===== config.mk =====
export PLATFORM = ihp-sg13g2
export DESIGN_NAME = weight_stream_loader
export DESIGN_NICKNAME = d
export VERILOG_FILES = /design/src/rtl/weight_stream_loader.sv
export SDC_FILE = /design/constraint.sdc
export NUM_CORES = 1
export LEC_CHECK = 0
export ABC_AREA = 1
export BUFFER_PORTS_ARGS = -buffer_cell sg13g2_buf_2
export CORE_MARGIN = 17
export CORE_UTILIZATION = 62
export CTS_BUF_LIST = sg13g2_buf_4 sg13g2_buf_8 sg13g2_buf_16
export CTS_CLUSTER_SIZE = 6
export DETAILED_ROUTE_END_ITERATION = 8
export GPL_TIMING_DRIVEN = 0
export PLACE_DENSITY = 0.92
export SLEW_MARGIN = 20
export SYNTH_ARGS = -nofsm -noshare
export SYNTH_HDL_FRONTEND = slang
export SYNTH_SLANG_ARGS = --single-unit

===== constraint.sdc =====
create_clock -name clk -period 1.4 [get_ports clk]
set_input_delay 0.28 -clock clk [delete_from_list [all_inputs] [get_ports clk]]
set_output_delay 0.28 -clock clk [all_outputs]
set_load 0.05 [all_outputs]

===== src/rtl/weight_stream_loader.sv =====
// Weight tensor loader: captures DEPTH beats into a RAM, then replays them
// cyclically through a one-stage registered read feeding a 2-entry output buffer.
module weight_stream_loader #(
  parameter int unsigned PRECISION   = 16,
  parameter int unsigned PARALLELISM = 4,
  parameter int unsigned DEPTH       = 8
) (
  input  logic                 clk,
  input  logic                 rst,
  input  logic [PRECISION-1:0] data_in [PARALLELISM],
  input  logic                 data_in_valid,
  output logic                 data_in_ready,
  output logic [PRECISION-1:0] data_out [PARALLELISM],
  output logic                 data_out_valid,
  input  logic                 data_out_ready,
  input  logic                 reload,
  output logic                 load_done
);

  localparam int unsigned Width = PRECISION * PARALLELISM;
  localparam int unsigned AddrW = $clog2(DEPTH);
  localparam logic [AddrW-1:0] LastAddr = AddrW'(DEPTH - 1);

  typedef enum logic {StLoad, StServe} state_e;

  state_e           state_q, state_d;
  logic [AddrW-1:0] wr_ptr_q, wr_ptr_d;
  logic [AddrW-1:0] rd_ptr_q, rd_ptr_d;
  logic [1:0]       cnt_q, cnt_d;
  logic [1:0]       cnt_pop;
  logic [Width-1:0] mem_q [DEPTH];
  logic [Width-1:0] slot0_q, slot1_q;
  logic [Width-1:0] wr_word;
  logic             accept, pop, issue;

  always_comb begin
    wr_word = '0;
    for (int unsigned j = 0; j < PARALLELISM; j++) begin
      wr_word[PRECISION*j +: PRECISION] = data_in[j];
    end
  end

  always_comb begin
    for (int unsigned j = 0; j < PARALLELISM; j++) begin
      data_out[j] = slot0_q[PRECISION*j +: PRECISION];
    end
  end

  always_comb begin
    state_d        = state_q;
    wr_ptr_d       = wr_ptr_q;
    rd_ptr_d       = rd_ptr_q;
    cnt_d          = cnt_q;
    data_in_ready  = (state_q == StLoad);
    load_done      = (state_q == StServe);
    data_out_valid = (cnt_q != 2'd0);
    // A beat handshaked together with reload is dropped.
    accept         = data_in_ready && data_in_valid && !reload;
    pop            = data_out_valid && data_out_ready;
    cnt_pop        = cnt_q - 2'(pop);
    // Only read when the buffer is guaranteed a free slot at the next edge.
    issue          = (state_q == StServe) && (cnt_pop != 2'd2) && !reload;

    case (state_q)
      StLoad: begin
        if (reload) begin
          wr_ptr_d = '0;
        end else if (accept) begin
          if (wr_ptr_q == LastAddr) begin
            wr_ptr_d = '0;
            rd_ptr_d = '0;
            state_d  = StServe;
          end else begin
            wr_ptr_d = wr_ptr_q + AddrW'(1);
          end
        end
      end
      StServe: begin
        if (reload) begin
          state_d  = StLoad;
          wr_ptr_d = '0;
          rd_ptr_d = '0;
          cnt_d    = '0;
        end else begin
          cnt_d = cnt_pop + 2'(issue);
          if (issue) begin
            rd_ptr_d = (rd_ptr_q == LastAddr) ? '0 : rd_ptr_q + AddrW'(1);
          end
        end
      end
      default: state_d = StLoad;
    endcase
  end

  always_ff @(posedge clk) begin
    if (rst) begin
      state_q  <= StLoad;
      wr_ptr_q <= '0;
      rd_ptr_q <= '0;
      cnt_q    <= '0;
    end else begin
      state_q  <= state_d;
      wr_ptr_q <= wr_ptr_d;
      rd_ptr_q <= rd_ptr_d;
      cnt_q    <= cnt_d;
    end
  end

  // Storage needs no reset: occupancy is tracked solely by cnt_q.
  always_ff @(posedge clk) begin
    if (accept) begin
      mem_q[wr_ptr_q] <= wr_word;
    end
    if (pop && (cnt_q == 2'd2)) begin
      slot0_q <= slot1_q;
    end
    if (issue) begin
      if (cnt_pop == 2'd0) begin
        slot0_q <= mem_q[rd_ptr_q];
      end else begin
        slot1_q <= mem_q[rd_ptr_q];
      end
    end
  end

endmodule


==> flow_metrics.env, run 1 <==
export IMPL_cap_violations=0
export IMPL_num_fill_cells=2311
export IMPL_status="finished, violations left"
export IMPL_startpoint_type="flop"
export IMPL_slew_headroom_pct=85.6
export IMPL_gp_congestion=0.490
export IMPL_synthCells=3558
export IMPL_fp_dieW_um=351
export IMPL_worstPathArrival_ps=1830
export IMPL_initial_core_util_pct=62.8
export IMPL_pre_cts_ws_ps=-1330
export IMPL_metal3_length_mm=78.4
export IMPL_fin_crit_ps=1640
export IMPL_gr_total_overflow=0
export IMPL_wl_per_cell_um=45.8
export IMPL_p_leak_nw=2040
export IMPL_min_path_type="primary input to flop"
export IMPL_rows=83
export IMPL_drv_fanout=1
export IMPL_synth_seq_cells=652
export IMPL_crit_slowest_cell="dfrbpq_2"
export IMPL_cts_buffers=126
export IMPL_synth_area_um2=62500
export IMPL_drv_slew=0
export IMPL_synth_compound_area_share_pct=11.8
export IMPL_die_y_um=351
export IMPL_power_per_cell_area_nw_per_um2=626
export IMPL_io_pins=136
export IMPL_cts_root_buf="buf_16"
export IMPL_synthSimpleGateAreaFrac_pct=24.0
export IMPL_setup_violations=499
export IMPL_clk_latency_ps=370
export IMPL_dpl_hpwl_mm=108
export IMPL_ir_drop_mv=11.9
export IMPL_worst_path_buf_inv=9
export IMPL_crit_path_max_incr_delay_ps=190
export IMPL_fp_dieArea_um2=123000
export IMPL_antenna_found_initial=1
export IMPL_fin_skew_ps=22.2
export IMPL_drt_first_pass_iters=5
export IMPL_routed_wl_mm=223
export IMPL_synth_comb_area_leader="simple AND/OR/NAND/NOR gates"
export IMPL_hold_violations=0
export IMPL_numClockSinks=652
export IMPL_htree_levels=4
export IMPL_finalPower_w=0.0525
export IMPL_io_buffer_count=133
export IMPL_wl_metal2_mm=93.7
export IMPL_via_per_inst=7.51
export IMPL_crit_path_frequent_cell="buf_16"
export IMPL_path_cells="nor3_2 -> buf_8 -> buf_16 -> buf_16 -> nand3_1 -> buf_8 -> buf_16 -> buf_16 -> buf_4 -> buf_16 -> buf_16 -> o21ai_1"
export IMPL_dp_cells=4594
export IMPL_yosys_cell_types_count=26
export IMPL_rsz0062_at_grt="yes"
export IMPL_core_um2=99400
export IMPL_drive_gt1_share_pct=27.5
export IMPL_drc_errors=0
export IMPL_gr_usage_all_layers_pct=17.7
export IMPL_clk_path_buf_depth=3
export IMPL_layout_nets=4947
export IMPL_synth_mux_area_share_pct=0
export IMPL_crit_path_max_fanout=8
export IMPL_timing_fmax_mhz=610
export IMPL_avgSynthCellArea_um2=17.6
export IMPL_end_kind="flop"
export IMPL_metal4_length_mm=48.5
export IMPL_final_cell_mix="652 x tiehi, 649 x dfrbpq_1, 579 x o21ai_1, 417 x nand2_1, 367 x nand2_2"
export IMPL_criticalPathCategory="flop to flop"
export IMPL_hold_ws_ps=91.7
export IMPL_setup_tns_ps=-32490
export IMPL_grt_pass1_wl_mm=248
export IMPL_fin_crit_sh_pct=117
export IMPL_grt_pass1_vias=29900
export IMPL_tightest_slew_ps=361
export IMPL_final_common_cell="tiehi"
export IMPL_final_cell_count_no_fill=4881
export IMPL_ys_warnings_count=1
export IMPL_cts_tree="built"
export IMPL_setup_slack_ps=-240
export IMPL_yosysSeqAreaShare_pct=51.1
export IMPL_drt_iter0_drc=5544
export IMPL_grt_max_degree=17
export IMPL_path_clk_slew_ps=30
export IMPL_nWellTaps=0
export IMPL_area_growth_pct=34.4
export IMPL_cp_top_family="buffers and inverters"
export IMPL_vias=36700
export IMPL_antenna_left=0
export IMPL_violations="fanout limit, setup timing"
export IMPL_synth_xor_xnor_area_share_pct=0
export IMPL_required_ps=1590
## cell families (layout without fill, tap and decap cells)
| kind of cell | after synthesis | after routing |
|---|---|---|
| AND/OR/NAND/NOR | 1642 | 1642 |
| AO/OA/AOI/OAI | 783 | 783 |
| flip-flops | 652 | 652 |
| buffers and inverters | 480 | 1151 |
| other | 1 | 653 |
## state kept, by name, indices dropped and copies added, names as in the netlist, named ones only
register / flops
rd_ptr_q: 3
slot1_q: 64
slot0_q: 64
load_done: 1
wr_ptr_q: 3
cnt_q: 2
mem_q: 512
## report_power, final
part           switching [W]  internal [W]
Clock                0.00700        0.0134
Combinational        0.00288       0.00169
Sequential          0.000766        0.0268
Total                 0.0106        0.0419
## layout make-up
class	instances	area, µm²	area share (%)
flip-flops and latches	652	31900	38.1
multi-input cells	2425	22700	27.1
repair buffers	550	10400	12.4
plain buffers	262	7110	8.47
clock buffers	129	5850	6.97
tie cells	652	4730	5.64
inverters	209	1170	1.39
clock inverters	1	7.26	0.00865
diodes	1	5.44	0.00649
## final timing paths
path / from / endpoint / slack (ps) / cells after the start
worst max-delay path: load_done / mem_q[1][2] / -240 / 12
worst min-delay path: data_in[48] / mem_q[3][0] / 90 / 3
worst max register to register: load_done / mem_q[1][2] / -240 / 12
worst min register to register: mem_q[2][29] / mem_q[2][29] / 290 / 2
## cell usage after synthesis
cell type	n	area, µm²
buf_4	52	755
nand3_1	203	1840
nor2_1	133	965
nor2_2	3	32.7
nand2b_1	257	2330
nor2b_1	130	1180
buf_8	69	1630
buf_2	44	399
nor3_1	15	136
tiehi	1	7.26
o21ai_1	579	5250
nand4_1	1	10.9
inv_4	1	10.9
nand2_1	470	3410
a21oi_2	51	740
nor3_2	51	833
a221oi_1	1	14.5
nand2_2	314	3420
nand3b_1	65	826
a21oi_1	152	1380
inv_8	1	18.1
buf_16	90	4080
inv_2	2	14.5
dfrbpq_1	652	31900
inv_1	205	1120
buf_1	16	116
## worst min-delay path, delay by kind of cell
family,cells,cell delay [ps]
AND/OR/NAND/NOR,1,40
buffers and inverters,1,60
AO/OA/AOI/OAI,1,40
## stage by stage
| stage | instance area, µm² | utilization, % |
|---|---|---|
| 2_1_floorplan | 67200 | - |
| 3_3_place_gp | 68400 | 68.8 |
| 3_5_place_dp | 70200 | 70.6 |
| 4_1_cts | 78400 | 78.9 |
| 5_1_grt | 83900 | 84.4 |
| 6_report | 83900 | 84.4 |
## repair_timing
| item | 4_1_cts | 5_1_grt |
|---|---|---|
| pin swaps | 22 | 40 |
| hold buffers | 0 | 2 |
| endpoints found under the hold margin | 0 | 2 |
| resized for setup | 381 | 475 |
| setup buffers | 33 | 129 |
| setup endpoints to repair | 632 | 628 |
## metal layers
layer   up-vias  part of all wire (%)  GRT usage (%)
Metal3     4914                    35           25.0
Metal2    17400                    42           44.1
Metal5        -                   1.3          0.114
Metal1    14100                     -              -
Metal4      278                    22           3.96
Note: power is estimated with default switching activity, not from simulation.
==> inputs of run 2 (changes only) <==
--- a/config.mk
+++ b/config.mk
@@ -6,7 +6,7 @@
 export NUM_CORES = 1
 export LEC_CHECK = 0
 export ABC_AREA = 1
-export BUFFER_PORTS_ARGS = -buffer_cell sg13g2_buf_2
+export BUFFER_PORTS_ARGS = -buffer_cell sg13g2_buf_1
 export CORE_MARGIN = 17
 export CORE_UTILIZATION = 62
 export CTS_BUF_LIST = sg13g2_buf_4 sg13g2_buf_8 sg13g2_buf_16
==> flow_metrics.env, run 2 (synthesis results as in run 1) <==
export IMPL_final_cell_mix="652 x tiehi, 649 x dfrbpq_1, 579 x o21ai_1, 396 x nand2_2, 388 x nand2_1"
export IMPL_cts_buffers=126
export IMPL_worstPathArrival_ps=1790
export IMPL_fp_dieW_um=351
export IMPL_startpoint_type="flop"
export IMPL_drt_iter0_drc=5625
export IMPL_cp_top_family="buffers and inverters"
export IMPL_path_clk_slew_ps=30
export IMPL_area_growth_pct=34.3
export IMPL_criticalPathCategory="flop to flop"
export IMPL_rows=83
export IMPL_clk_latency_ps=380
export IMPL_power_per_cell_area_nw_per_um2=627
export IMPL_cts_tree="built"
export IMPL_clk_path_buf_depth=3
export IMPL_die_y_um=351
export IMPL_core_um2=99400
export IMPL_wl_metal2_mm=91.6
export IMPL_drv_slew=0
export IMPL_ir_drop_mv=13.8
export IMPL_top_regs="mem_q: 512 flops, slot0_q: 64 flops, slot1_q: 64 flops"
export IMPL_cap_violations=0
export IMPL_regArea_um2=31900
export IMPL_crit_path_frequent_cell="buf_16"
export IMPL_layout_nets=4943
export IMPL_setup_violations=401
export IMPL_path_cells="nor3_2 -> buf_8 -> buf_16 -> buf_16 -> nand3_1 -> buf_4 -> buf_16 -> buf_16 -> buf_16 -> buf_16 -> o21ai_1"
export IMPL_nWellTaps=0
export IMPL_finalPower_w=0.0526
export IMPL_tightest_slew_ps=354
export IMPL_dpl_hpwl_mm=107
export IMPL_grt_pass1_wl_mm=249
export IMPL_rr_worst_depth=11
export IMPL_dp_cells=4594
export IMPL_hold_violations=0
export IMPL_setup_slack_ps=-235
export IMPL_fin_skew_ps=36.7
export IMPL_multi_input_area_um2=22700
export IMPL_fin_crit_ps=1630
export IMPL_io_pins=136
export IMPL_numClockSinks=652
export IMPL_timing_fmax_mhz=612
export IMPL_crit_path_max_fanout=8
export IMPL_via_per_inst=7.51
export IMPL_io_buffer_count=133
export IMPL_p_leak_nw=2040
export IMPL_required_ps=1560
export IMPL_hold_buffers=0
export IMPL_gr_total_overflow=0
export IMPL_initial_core_util_pct=62.8
export IMPL_drive_gt1_share_pct=25.1
export IMPL_worst_path_buf_inv=8
export IMPL_fp_dieArea_um2=123000
export IMPL_metal4_length_mm=51.1
export IMPL_hold_depth=3
export IMPL_status="finished, violations left"
export IMPL_largest_reg_flops=512
export IMPL_wl_per_cell_um=46.3
export IMPL_grt_pass1_vias=30200
export IMPL_slew_headroom_pct=85.9
export IMPL_rsz0062_at_grt="yes"
export IMPL_crit_cells=11
export IMPL_vias=36600
export IMPL_grt_max_degree=17
export IMPL_min_path_type="primary input to flop"
export IMPL_drt_first_pass_iters=5
export IMPL_final_area_um2=83900
export IMPL_fin_crit_sh_pct=117
export IMPL_antenna_found_initial=1
export IMPL_htree_levels=4
export IMPL_violations="fanout limit, setup timing"
export IMPL_crit_slowest_cell="o21ai_1"
export IMPL_antenna_left=0
export IMPL_drv_fanout=1
export IMPL_cts_root_buf="buf_16"
export IMPL_final_common_cell="tiehi"
export IMPL_routed_wl_mm=226
export IMPL_regMostFlops="mem_q"
export IMPL_num_fill_cells=2301
export IMPL_gr_usage_all_layers_pct=17.8
export IMPL_gp_congestion=0.489
export IMPL_drc_errors=0
export IMPL_place_area_um2=70000
export IMPL_final_cell_count_no_fill=4877
export IMPL_finalCoreUtilization_pct=84.4
export IMPL_metal3_length_mm=80.3
export IMPL_pre_cts_ws_ps=-1360
export IMPL_crit_path_max_incr_delay_ps=230
export IMPL_end_kind="flop"
[run 2: final cells by class]
class,instances,share of cell area [%]
Sequential cell,652,38.1
Multi-Input combinational cell,2425,27.1
Timing Repair Buffer,559,13.0
Buffer,249,7.83
Clock buffer,129,6.98
Tie cell,652,5.64
Inverter,209,1.39
Clock inverter,1,0.00865
Antenna cell,1,0.00649
[run 2: per-stage QoR]
step / hold slack [ps] / TNS (ps)
floorplan: 264 / 0
global route: 4.85 / -28890
finish: 87.3 / -20260
detailed placement: 278 / -496320
CTS: 43.4 / -735
global placement: 273 / -371
[run 2: layer usage]
layer	up-vias	part of all wire, %	global-route usage, %
Metal2	17300	41	43.8
Metal1	14100	-	-
Metal5	-	1.2	0.0915
Metal3	4970	36	24.8
Metal4	302	23	4.81
[run 2: path summary, 6_finish.rpt]
check | from | to | slack, ps
min | data_in[0] | mem_q[3][48] | 90
min reg2reg | mem_q[6][55] | mem_q[6][55] | 290
max reg2reg | load_done | mem_q[0][3] | -230
max | load_done | mem_q[0][3] | -230
[run 2: repair_timing]
item / in CTS / in global routing
setup buffers: 38 / 151
pin swaps: 19 / 59
resized for setup: 375 / 534
setup endpoints to repair: 632 / 618
[run 2: worst min-delay path, stage by stage]
cell	delay, ps
buf_1	70
nand2_2	40
o21ai_1	30
[run 2: report_power, final]
group          internal (W)  switching (W)
sequential           0.0268       0.000773
clock                0.0134        0.00707
combinational       0.00166        0.00288
==> inputs of run 3 (changes only) <==
--- a/config.mk
+++ b/config.mk
@@ -8,12 +8,12 @@
 export ABC_AREA = 1
 export BUFFER_PORTS_ARGS = -buffer_cell sg13g2_buf_1
 export CORE_MARGIN = 17
-export CORE_UTILIZATION = 62
-export CTS_BUF_LIST = sg13g2_buf_4 sg13g2_buf_8 sg13g2_buf_16
+export CORE_UTILIZATION = 63
+export CTS_BUF_LIST = sg13g2_buf_8
 export CTS_CLUSTER_SIZE = 6
 export DETAILED_ROUTE_END_ITERATION = 8
 export GPL_TIMING_DRIVEN = 0
-export PLACE_DENSITY = 0.92
+export PLACE_DENSITY = 0.93
 export SLEW_MARGIN = 20
 export SYNTH_ARGS = -nofsm -noshare
 export SYNTH_HDL_FRONTEND = slang
==> flow_metrics.env, run 3 (synthesis results as in run 1) <==
export IMPL_status="finished, violations left"
export IMPL_violations="fanout limit, setup timing"
export IMPL_nWellTaps=0
export IMPL_largest_reg_flops=512
export IMPL_fin_crit_ps=1580
export IMPL_routed_wl_mm=194
export IMPL_drt_first_pass_iters=5
export IMPL_r2r_start="load_done"
export IMPL_dpl_hpwl_mm=109
export IMPL_final_cell_mix="652 x tiehi, 650 x dfrbpq_1, 579 x o21ai_1, 410 x nand2_1, 374 x nand2_2"
export IMPL_drt_iter0_drc=4606
export IMPL_gr_usage_all_layers_pct=16.4
export IMPL_core_um2=97500
export IMPL_area_growth_pct=26.1
export IMPL_fp_dieW_um=349
export IMPL_worstPathArrival_ps=1820
export IMPL_grt_pass1_vias=29100
export IMPL_io_pins=136
export IMPL_path_clk_slew_ps=40
export IMPL_antenna_cells=0
export IMPL_fin_skew_ps=16.5
export IMPL_regMostFlops="mem_q"
export IMPL_antenna_left=0
export IMPL_tightest_slew_ps=313
export IMPL_fin_crit_sh_pct=113
export IMPL_criticalPathCategory="flop to flop"
export IMPL_worstReg2RegEnd="mem_q[0][22]"
export IMPL_crit_path_end="mem_q[0][22]"
export IMPL_rrSetupSlack_ps=-180
export IMPL_cts_buffers=126
export IMPL_wl_per_cell_um=40.3
export IMPL_cts_tree="built"
export IMPL_crit_path_max_fanout=8
export IMPL_drv_fanout=1
export IMPL_num_fill_cells=2749
export IMPL_clk_latency_ps=400
export IMPL_htree_levels=4
export IMPL_ir_drop_mv=11.5
export IMPL_gp_congestion=0.465
export IMPL_drive_gt1_share_pct=24.1
export IMPL_clk_path_buf_depth=3
export IMPL_antenna_found_initial=0
export IMPL_final_area_um2=78700
export IMPL_p_leak_nw=2050
export IMPL_fp_dieArea_um2=122000
export IMPL_layout_nets=4892
export IMPL_required_ps=1630
export IMPL_place_area_um2=70000
export IMPL_cap_violations=0
export IMPL_startpoint_type="flop"
export IMPL_min_path_type="primary input to flop"
export IMPL_drc_errors=0
export IMPL_numClockSinks=652
export IMPL_timing_fmax_mhz=632
export IMPL_hold_depth=3
export IMPL_final_cell_count_no_fill=4825
export IMPL_die_y_um=349
export IMPL_initial_core_util_pct=64.1
export IMPL_rr_worst_depth=11
export IMPL_dp_cells=4595
export IMPL_gr_total_overflow=0
export IMPL_grt_max_degree=17
export IMPL_rsz0062_at_grt="yes"
export IMPL_setup_slack_ps=-183
export IMPL_via_per_inst=7.08
export IMPL_final_common_cell="tiehi"
export IMPL_grt_pass1_wl_mm=230
export IMPL_rows=82
export IMPL_crit_start="load_done"
export IMPL_hold_violations=0
export IMPL_setup_violations=472
export IMPL_io_buffer_count=133
export IMPL_power_per_cell_area_nw_per_um2=558
export IMPL_slew_headroom_pct=87.5
export IMPL_drv_slew=0
export IMPL_cts_root_buf="buf_8"
export IMPL_top_regs="mem_q: 512 flops, slot0_q: 64 flops, slot1_q: 64 flops"
export IMPL_vias=34100
export IMPL_end_kind="flop"
==> run 3: cell types whose count changed in the layout (fill, tap and decap cells not counted), moves of 2 or more <==
cell / change
nor2_2: -3
buf_1: -31
nor2b_2: -2
buf_16: -183
buf_8: +123
buf_4: +28
nand2_2: -22
a21oi_1: +2
nor2b_1: +2
nor2_1: +3
a21oi_2: -2
dlygate4sd3_1: +11
nand2_1: +22
==> run 3: stage by stage <==
stage          utilization (%)  setup WS, ps  power [W]  hold WS, ps  setup TNS (ps)
2_1_floorplan                -           143     0.0300          264               0
3_3_place_gp              69.9          4.48     0.0307          273               0
4_1_cts                   76.8         -48.8     0.0425         2.92            -647
3_5_place_dp              71.8         -1270     0.0309          278         -513410
6_report                  80.8          -183     0.0439         60.3          -24030
5_1_grt                   80.8          -246     0.0446        -6.34          -37930
==> run 3: repair_timing <==
item	4_1_cts	5_1_grt
resized for setup	342	355
hold buffers	0	11
hold endpoints to repair	0	11
setup endpoints to repair	627	567
pin swaps	12	40
setup buffers	22	76
==> run 3: power breakdown <==
group	internal, W	switching [W]
clock network	0.00676	0.00557
registers	0.0268	0.000679
logic	0.00156	0.00256
==> run 3: cell type report <==
| cell class | count | area (µm²) | area share (%) |
|---|---|---|---|
| buffer | 265 | 6880 | 8.74 |
| clock buffer | 129 | 3040 | 3.86 |
| clock inverter | 1 | 7.26 | 0.00922 |
| inverter | 209 | 1160 | 1.47 |
| multi-input combinational | 2425 | 22600 | 28.7 |
| sequential | 652 | 31900 | 40.6 |
| tie | 652 | 4730 | 6.01 |
| timing repair buffer | 492 | 8340 | 10.6 |
==> run 3: worst max-delay path, cell delays in order (launching register included) <==
cell and delay (ps):
dfrbpq_2 190, buf_2 90, nor3_2 160, buf_8 120, buf_16 70, nand3_1 90, buf_4 130, buf_16 90
buf_16 100, buf_16 80, buf_4 100, o21ai_1 180
==> run 3: worst min-delay path by stage <==
stage | startpoint | endpoint
4_1_cts | data_in[50] | mem_q[3][2]
5_1_grt | data_in[5] | mem_q[3][53]
3_5_place_dp | mem_q[6][15] | mem_q[6][15]
2_1_floorplan | mem_q[5][43] | mem_q[5][43]
3_3_place_gp | mem_q[2][43] | mem_q[2][43]
6_report | data_in[5] | mem_q[3][53]
==> run 3: metal layers <==
layer	GRT usage, %	part of all wire, %	vias to the layer above	wire (µm)
Metal1	-	-	14000	-
Metal3	23.7	37	3849	71900
Metal5	0.154	0.62	-	1210
Metal2	40.4	44	16100	85400
Metal4	3.27	19	175	36000
